<file path="src/rtl/mips_pkg.sv">
// Shared MIPS pipeline definitions: the decoded control bundle, ALUOp encodings and opcodes.
package mips_pkg;

  typedef struct packed {
    logic [1:0] aluop;
    logic       alusrc;
    logic       regdst;
    logic       branch;
    logic       memread;
    logic       memwrite;
    logic       regwrite;
    logic       memtoreg;
  } ctrl_t;

  localparam ctrl_t CTRL_NOP = '0;

  localparam logic [1:0] ALUOP_ADD   = 2'b00;
  localparam logic [1:0] ALUOP_SUB   = 2'b01;
  localparam logic [1:0] ALUOP_RTYPE = 2'b10;

  localparam logic [5:0] OP_LW    = 6'b100011;
  localparam logic [5:0] OP_SW    = 6'b101011;
  localparam logic [5:0] OP_BEQ   = 6'b000100;
  localparam logic [5:0] OP_RTYPE = 6'b000000;

endpackage

</file>
<file path="src/rtl/sat_counter16.sv">
// 16-bit event counter that increments on request, holds otherwise and sticks at 0xFFFF.
module sat_counter16
  import mips_pkg::*;
(
  input  logic        clk,
  input  logic        reset,
  input  logic        inc,
  output logic [15:0] count
);

  logic [15:0] count_q;
  logic [15:0] count_d;

  always_comb begin
    count_d = count_q;
    if (inc && (count_q != 16'hFFFF)) begin
      count_d = count_q + 16'd1;
    end
  end

  always_ff @(posedge clk or posedge reset) begin
    if (reset) begin
      count_q <= '0;
    end else begin
      count_q <= count_d;
    end
  end

  assign count = count_q;

endmodule

</file>
<file path="src/rtl/id_ex_pipe.sv">
// ID/EX pipeline register with stall, load-use bubble and branch flush.
// Define ID_EX_PERF_EN to add the saturating perf_bubbles / perf_flushes counters.
module id_ex_pipe
  import mips_pkg::*;
#(
  parameter int DW = 32,
  parameter int RW = 5
) (
  input  logic          clk,
  input  logic          reset,
  input  logic          id_valid,
  input  logic [1:0]    id_aluop,
  input  logic          id_alusrc,
  input  logic          id_regdst,
  input  logic          id_branch,
  input  logic          id_memread,
  input  logic          id_memwrite,
  input  logic          id_regwrite,
  input  logic          id_memtoreg,
  input  logic [DW-1:0] id_pc4,
  input  logic [DW-1:0] id_rdata1,
  input  logic [DW-1:0] id_rdata2,
  input  logic [DW-1:0] id_imm,
  input  logic [RW-1:0] id_rs,
  input  logic [RW-1:0] id_rt,
  input  logic [RW-1:0] id_rd,
  input  logic          hazard_detected,
  input  logic          stall,
  input  logic          flush,
  output logic          ex_valid,
  output logic [1:0]    ex_aluop,
  output logic          ex_alusrc,
  output logic          ex_regdst,
  output logic          ex_branch,
  output logic          ex_memread,
  output logic          ex_memwrite,
  output logic          ex_regwrite,
  output logic          ex_memtoreg,
  output logic [DW-1:0] ex_pc4,
  output logic [DW-1:0] ex_rdata1,
  output logic [DW-1:0] ex_rdata2,
  output logic [DW-1:0] ex_imm,
  output logic [RW-1:0] ex_rs,
  output logic [RW-1:0] ex_rt,
  output logic [RW-1:0] ex_rd,
  output logic [RW-1:0] ex_load_rt
`ifdef ID_EX_PERF_EN
  ,
  output logic [15:0]   perf_bubbles,
  output logic [15:0]   perf_flushes
`endif
);

  ctrl_t         id_ctrl;
  ctrl_t         ctrl_q,   ctrl_d;
  logic          valid_q,  valid_d;
  logic [DW-1:0] pc4_q,    pc4_d;
  logic [DW-1:0] rdata1_q, rdata1_d;
  logic [DW-1:0] rdata2_q, rdata2_d;
  logic [DW-1:0] imm_q,    imm_d;
  logic [RW-1:0] rs_q,     rs_d;
  logic [RW-1:0] rt_q,     rt_d;
  logic [RW-1:0] rd_q,     rd_d;

  assign id_ctrl = {id_aluop, id_alusrc, id_regdst, id_branch,
                    id_memread, id_memwrite, id_regwrite, id_memtoreg};

  // Squashes (flush or bubble) empty the slot but leave the data fields untouched.
  always_comb begin
    valid_d  = valid_q;
    ctrl_d   = ctrl_q;
    pc4_d    = pc4_q;
    rdata1_d = rdata1_q;
    rdata2_d = rdata2_q;
    imm_d    = imm_q;
    rs_d     = rs_q;
    rt_d     = rt_q;
    rd_d     = rd_q;
    if (flush) begin
      valid_d = 1'b0;
      ctrl_d  = CTRL_NOP;
    end else if (stall) begin
      valid_d = valid_q;
    end else if (hazard_detected) begin
      valid_d = 1'b0;
      ctrl_d  = CTRL_NOP;
    end else begin
      valid_d  = id_valid;
      ctrl_d   = id_valid ? id_ctrl : CTRL_NOP;
      pc4_d    = id_pc4;
      rdata1_d = id_rdata1;
      rdata2_d = id_rdata2;
      imm_d    = id_imm;
      rs_d     = id_rs;
      rt_d     = id_rt;
      rd_d     = id_rd;
    end
  end

  always_ff @(posedge clk or posedge reset) begin
    if (reset) begin
      valid_q  <= 1'b0;
      ctrl_q   <= CTRL_NOP;
      pc4_q    <= '0;
      rdata1_q <= '0;
      rdata2_q <= '0;
      imm_q    <= '0;
      rs_q     <= '0;
      rt_q     <= '0;
      rd_q     <= '0;
    end else begin
      valid_q  <= valid_d;
      ctrl_q   <= ctrl_d;
      pc4_q    <= pc4_d;
      rdata1_q <= rdata1_d;
      rdata2_q <= rdata2_d;
      imm_q    <= imm_d;
      rs_q     <= rs_d;
      rt_q     <= rt_d;
      rd_q     <= rd_d;
    end
  end

  assign ex_valid    = valid_q;
  assign ex_aluop    = ctrl_q.aluop;
  assign ex_alusrc   = ctrl_q.alusrc;
  assign ex_regdst   = ctrl_q.regdst;
  assign ex_branch   = ctrl_q.branch;
  assign ex_memread  = ctrl_q.memread;
  assign ex_memwrite = ctrl_q.memwrite;
  assign ex_regwrite = ctrl_q.regwrite;
  assign ex_memtoreg = ctrl_q.memtoreg;
  assign ex_pc4      = pc4_q;
  assign ex_rdata1   = rdata1_q;
  assign ex_rdata2   = rdata2_q;
  assign ex_imm      = imm_q;
  assign ex_rs       = rs_q;
  assign ex_rt       = rt_q;
  assign ex_rd       = rd_q;
  assign ex_load_rt  = (valid_q && ctrl_q.memread) ? rt_q : '0;

`ifdef ID_EX_PERF_EN
  logic bubble_edge;

  // A bubble only counts on edges where it actually takes effect.
  assign bubble_edge = hazard_detected && !flush && !stall;

  sat_counter16 u_bubble_cnt (
    .clk   (clk),
    .reset (reset),
    .inc   (bubble_edge),
    .count (perf_bubbles)
  );

  sat_counter16 u_flush_cnt (
    .clk   (clk),
    .reset (reset),
    .inc   (flush),
    .count (perf_flushes)
  );
`endif

endmodule

</file>
<file path="config.mk">
export PLATFORM = ihp-sg13g2
export DESIGN_NAME = id_ex_pipe
export DESIGN_NICKNAME = d
export VERILOG_FILES = /design/src/rtl/mips_pkg.sv /design/src/rtl/sat_counter16.sv /design/src/rtl/id_ex_pipe.sv
export SDC_FILE = /design/constraint.sdc
export NUM_CORES = 1
export LEC_CHECK = 0
export BUFFER_PORTS_ARGS = -buffer_cell sg13g2_buf_2
export CORE_UTILIZATION = 51
export CTS_CLUSTER_DIAMETER = 50
export DETAILED_ROUTE_END_ITERATION = 8
export HOLD_SLACK_MARGIN = 0.06
export PLACE_DENSITY_LB_ADDON = 0.05
export SLEW_MARGIN = 20
export SYNTH_ARGS = -nofsm -noshare
export SYNTH_HDL_FRONTEND = slang
export SYNTH_SLANG_ARGS = --single-unit
export TNS_END_PERCENT = 20
</file>
<file path="constraint.sdc">
create_clock -name clk -period 5.2 [get_ports clk]
set_input_delay 0.52 -clock clk [delete_from_list [all_inputs] [get_ports clk]]
set_output_delay 0.52 -clock clk [all_outputs]
set_load 0.005 [all_outputs]
</file>
==> results of run 1 <==
==> cells in the mapped netlist, drive strengths merged <==
cell type	instances	area share, %
dfrbpq	153	68
mux2	143	24
buf	20	5.3
nor2b	10	0.82
a22oi	9	0.89
nor2	9	0.59
and2	6	0.49
a21oi	1	0.082
inv	1	0.049
nand2	1	0.066
nand2b	1	0.082
nor3	1	0.15
==> worst min path at each step <==
stage,from,endpoint,cells after the start,slack (ns)
4_1_cts,flush,ex_aluop[1],2,0.29
5_1_grt,flush,ex_aluop[1],2,0.29
3_5_place_dp,ex_valid,ex_valid,2,0.30
2_1_floorplan,ex_valid,ex_valid,2,0.29
3_3_place_gp,ex_valid,ex_valid,2,0.30
6_report,ex_valid,ex_valid,2,0.31
==> worst reg2reg max path: stages (launching register included) <==
cell      delay (ns)
dfrbpq_1        0.20
a22oi_1         0.08
nor2_1          0.06
==> sequential cells by signal (all words and copies together) (netlist names), 2 cells and up <==
| name | flops |
|---|---|
| ex_rs | 5 |
| ex_rdata2 | 32 |
| ex_rd | 5 |
| ex_pc4 | 32 |
| ex_rt | 5 |
| ex_aluop | 2 |
| ex_rdata1 | 32 |
| ex_imm | 32 |
==> routing by layer <==
layer | wire length, microns | vias to the layer above
Metal1 | - | 2174
Metal5 | 0 | -
Metal4 | 257 | 0
Metal2 | 13530 | 1961
Metal3 | 12070 | 32
==> cell type report <==
cell class / instances / share of cell area [%]
Clock buffer: 49 / 9.886
Clock inverter: 7 / 0.2504
Inverter: 1 / 0.03577
Multi-Input combinational cell: 181 / 19.35
Sequential cell: 153 / 49.26
Timing Repair Buffer: 366 / 21.21
==> cells by family (layout without fill, tap and decap cells) <==
logic type / Yosys count / count (layout) / synth area share [%]
simple gates: 28 / 28 / 2.205
flops: 153 / 153 / 67.98
buf+inv: 21 / 423 / 5.315
mux: 143 / 143 / 23.53
compound gates: 10 / 10 / 0.9678
==> metrics by stage <==
step | cell area [sq um] | hold WS, ns | power [uW]
2_1_floorplan | 11030 | 0.2898 | 2074
3_3_place_gp | 13670 | 0.2988 | 2300
3_5_place_dp | 13670 | 0.3036 | 2308
4_1_cts | 15220 | 0.2945 | 3616
5_1_grt | 15220 | 0.2920 | 3710
6_report | 15220 | 0.3078 | 3597
==> power by group through the flow <==
stage / sequential (uW) / combinational (uW) / clock, uW
after floorplan: 1920 / 153 / 0
after global placement: 1920 / 379 / 0
after detailed placement: 1920 / 387 / 0
after CTS: 1910 / 387 / 1320
after global routing: 1930 / 412 / 1370
final: 1910 / 380 / 1310
==> impl_metrics.json, run 1 <==
{
  "outcome": "complete, but fails checks",
  "violations": "max-fanout violations",
  "finalCriticalPeriod_ns": 1.632,
  "drc_errors": 0,
  "num_vias": 4167,
  "seq_area_frac_synth_pct": 67.98,
  "clock_sinks": 153,
  "power.share.switching_pct": 16.81,
  "grt_pass1_vias": 4719,
  "crit_path_end_kind": "asynchronous set/reset pin",
  "ir_worst_vdd_v": 0.004563,
  "setup_viol": 0,
  "clockPowerShare_pct": 36.3,
  "die_w_microns": 182.0,
  "maxSlewHeadroom_pct": 90.19,
  "postSynthCellCount": 355,
  "maxSlewViolCount": 0,
  "p_leak_uw": 0.5039,
  "seq_power_share_pct": 53.1,
  "numCtsBuffers": 49,
  "cp_common_cell": "buf_1",
  "critPathLaunchType": "primary input",
  "critPathTopFamily": "buffers and inverters",
  "tns_ns": 0,
  "area_growth_syn_to_layout_pct": 38.00,
  "power_report.internal_total_uw": 2992,
  "wire_per_inst_microns": 34.15,
  "multi_input_area_sq_um": 2945,
  "tightest_slew_ns": 0.2460,
  "place_congestion": 0.6165,
  "diodes": 0,
  "crit_start": "reset",
  "final_cells": 757,
  "first_pass_iters": 4,
  "ios": 316,
  "cp.depth": 7,
  "drt_iter0_markers": 212,
  "syn_avg_cell_area_sq_um": 31.06,
  "avgViaCountPerCell": 5.505,
  "top_usage_layer": "Metal2",
  "ant_nets": 0,
  "mappedNetlistNets": 513,
  "slowest_stage": "buf_1",
  "grtUsagemetal3_pct": 16.96,
  "dp.cells": 701,
  "rr_startpoint": "ex_memwrite",
  "synth-seq-cells": 153,
  "die-area_sq_um": 33140,
  "syn_area_sq_um": 11030,
  "comb_power_share_pct": 10.6,
  "worst_ep_arrival_time_ns": 1.82,
  "initial_core_util_pct": 52.43,
  "antenna_found_initial": 0,
  "yosysUniqueCellTypes": 14,
  "final_core_util_pct": 72.36,
  "taps": 0,
  "crit_type": "in2async",
  "crit_path_cell_trace": "buf_2 -> inv_1 -> buf_1 -> buf_1 -> buf_1 -> buf_1 -> buf_1",
  "reg2reg_slack_ns": 4.74,
  "hold_violations": 0,
  "drv_fanout": 1,
  "cts_root_buf": "buf_8",
  "layout_common_cells": "buf_2, dfrbpq_1, mux2_1, buf_1, buf_8",
  "ctsResizeCount": 0,
  "cp-endpoint": "ex_pc4[13]",
  "grt_pass1_wl_microns": 37250,
  "grt_usage_pct": 10.27,
  "cts_htree_levels": 5,
  "dp_slack_ns": 3.197,
  "skew_ns": 0,
  "ys_warn_count": 1,
  "drive_above_1_share_pct": 48.22,
  "grt_max_degree": 17,
  "crit_fanout": 7,
  "fillers": 867,
  "clk_pin_slew_worst_paths_ns": 0.02,
  "timing.rr.end": "ex_memwrite",
  "rows": 38,
  "worstSkewPairLatency_ns": 0.36,
  "die_y_microns": 182.0,
  "reg2reg_depth": 2,
  "dp_hpwl_microns": 21320,
  "gr-usage-metal2_pct": 24.96,
  "cts_setup_buffers": 0,
  "grtUsagemetal4_pct": 0,
  "portBuffers": 315,
  "max-clock-path-buffers": 3,
  "max-cap-violations": 0,
  "grt-ovfl-total": 0,
  "switching_power_uw": 604.7,
  "rsz0062_at_grt": "no",
  "worstPathRequired_ns": 5.39,
  "cellPowerDensity_nw_per_um2": 236.4,
  "critPathBufInv": 7,
  "wl_microns": 25850,
  "core_sq_um": 21030,
  "num-nets-final": 910,
  "ctsHoldBuffers": 0,
  "seq_area_sq_um": 7495,
  "cts_tree": "done",
  "slowest_delay_ns": 0.24,
  "hold_class": "reg2reg",
  "final_common_cell": "buf_2",
  "setup_slack_ns": 3.568,
  "clock.fmax_ghz": 0.6129,
  "period_share_pct": 31.38
}
Power figures use the tool's default switching activity.
==> run 2, diff against run 1 <==
- CORE_UTILIZATION: 51 -> 47
- clock period: 5.2 -> 1.56 ns (I/O delays scaled with it)
==> run 2 against run 1 <==
- the flow still finishes with violations (max-fanout violations)
- routed wire length increased by 22%
- hold slack got worse by 0.22 ns
- via count increased by 21%
- core utilization increased by 4.9 points
- non-clock buffer count increased by 161
- sequential cell count unchanged
- clock power increased to 3.4 times the previous value
- die area increased by 6.8%
- first-iteration DRC count increased by 44%
- register-to-register slack got worse by 4.0 ns
- critical path type is now in2reg
- largest power group unchanged
==> impl_metrics.json, run 2 (synthesis gave the netlist of run 1 again) <==
{
  "grt-ovfl-total": 0,
  "clock.fmax_ghz": 0.8117,
  "worstSkewPairLatency_ns": 0.37,
  "area_growth_syn_to_layout_pct": 61.71,
  "cts_tree": "done",
  "grt_usage_pct": 11.77,
  "drt_iter0_markers": 306,
  "grt_max_degree": 17,
  "p_leak_uw": 0.5382,
  "numCtsBuffers": 49,
  "crit_type": "in2reg",
  "layout_common_cells": "buf_2, dfrbpq_1, dlygate4sd3_1, mux2_1, buf_1",
  "tns_ns": 0,
  "crit_fanout": 8,
  "drc_errors": 0,
  "taps": 0,
  "final_cells": 918,
  "worstPathRequired_ns": 1.81,
  "dp.cells": 709,
  "rsz0062_at_grt": "no",
  "max-cap-violations": 0,
  "worst_ep_arrival_time_ns": 1.48,
  "grt_pass1_vias": 5573,
  "ant_nets": 0,
  "outcome": "complete, but fails checks",
  "metal2_length_microns": 17410,
  "hold_class": "in2reg",
  "tightest_slew_ns": 0.2636,
  "place_congestion": 0.6233,
  "critPathLaunchType": "primary input",
  "ios": 316,
  "metal3_length_microns": 13620,
  "die-area_sq_um": 35410,
  "portBuffers": 315,
  "final_area_sq_um": 17830,
  "diodes": 0,
  "critPathTopFamily": "buffers and inverters",
  "initial_core_util_pct": 47.78,
  "cts_htree_levels": 5,
  "max-clock-path-buffers": 3,
  "wl_microns": 31500,
  "crit_path_end_kind": "register",
  "num_vias": 5036,
  "ir_worst_vdd_v": 0.01200,
  "die_w_microns": 188.2,
  "period_share_pct": 78.98,
  "setup_viol": 0,
  "drv_fanout": 1,
  "cellPowerDensity_nw_per_um2": 693.0,
  "fillers": 800,
  "skew_ns": 0,
  "avgViaCountPerCell": 5.486,
  "clk_pin_slew_worst_paths_ns": 0.03,
  "drive_above_1_share_pct": 40.63,
  "antenna_found_initial": 0,
  "hold_violations": 0,
  "wire_per_inst_microns": 34.32,
  "grt_pass1_wl_microns": 46110,
  "core_sq_um": 23080,
  "route.metal4.wl_microns": 469,
  "slowest_delay_ns": 0.37,
  "dpl_cell_area_sq_um": 13790,
  "finalCriticalPeriod_ns": 1.232,
  "cts_root_buf": "buf_8",
  "rows": 40,
  "critPathBufInv": 5,
  "slowest_stage": "dlygate4sd3_1",
  "final_common_cell": "buf_2",
  "num-nets-final": 1071,
  "cp_common_cell": "buf_2",
  "maxSlewViolCount": 0,
  "crit_path_cell_trace": "dlygate4sd3_1 -> buf_2 -> nor3_2 -> buf_8 -> buf_2 -> buf_1 -> mux2_1",
  "clock_sinks": 153,
  "die_y_microns": 188.2,
  "violations": "max-fanout violations",
  "maxSlewHeadroom_pct": 89.49,
  "dp_hpwl_microns": 22020,
  "first_pass_iters": 4
}
==> run 2: cell types whose count changed in the layout (fill, tap and decap cells not counted), sizes merged <==
cell	before	now
dlygate4sd3	0	153
buf	415	423
==> run 2: cell type report <==
cell class              count  area (sq um)  share of cell area (%)
clock buffers              49          1504                   8.436
clock inverters             7         38.10                  0.2137
inverters                   1         10.89                 0.06106
multi-input cells         181          2945                   16.52
flip-flops and latches    153          7495                   42.04
repair buffers            527          5837                   32.74
==> run 2: repair_timing <==
action / CTS / global route
setup buffers: 0 / 0
hold buffers: 153 / 0
resized for setup: 0 / 0
hold endpoints to repair: 152 / 0
==> run 2: worst paths after layout <==
check | cells after the start | end | slack [ns] | startpoint
max in group asynchronous | 5 | ex_rd[1] | 0.98 | reset
max | 7 | ex_rdata2[0] | 0.33 | stall
min reg2reg | 1 | ex_imm[27] | 0.31 | ex_imm[27]
min in group asynchronous | 3 | ex_branch | 0.13 | reset
min | 4 | ex_memread | 0.09 | id_memread
max reg2reg | 3 | ex_branch | 0.71 | ex_branch
==> run 2: power breakdown <==
| part | internal (uW) | total [uW] | switching, uW |
|---|---|---|---|
| logic | 1010 | 1560 | 553 |
| clock network | 3050 | 4410 | 1350 |
| registers | 6130 | 6390 | 261 |
==> run 2: layer usage <==
metal	part of all wire, %	track usage (%)	vias up
Metal1	-	-	2506
Metal2	55	30.69	2453
Metal3	43	17.86	77
Metal4	1.5	0	0
Metal5	0	0	-
==> run 2: metrics by stage <==
step	utilization [%]	worst slack [ns]	hold WS [ns]	power, uW
2_1_floorplan	-	0.5286	0.2851	6872
3_3_place_gp	59.75	0.4168	0.3073	7680
3_5_place_dp	59.75	0.3755	0.3085	7705
4_1_cts	77.26	0.3760	0.06346	12340
5_1_grt	77.26	0.3209	0.07899	12720
6_report	77.26	0.3280	0.08592	12360
==> run 2: tightest hold or removal path, delay by kind of cell <==
| kind | cells | cell delay, ns |
|---|---|---|
| compound gates | 1 | 0.08 |
| buf+inv | 1 | 0.06 |
| simple gates | 2 | 0.11 |
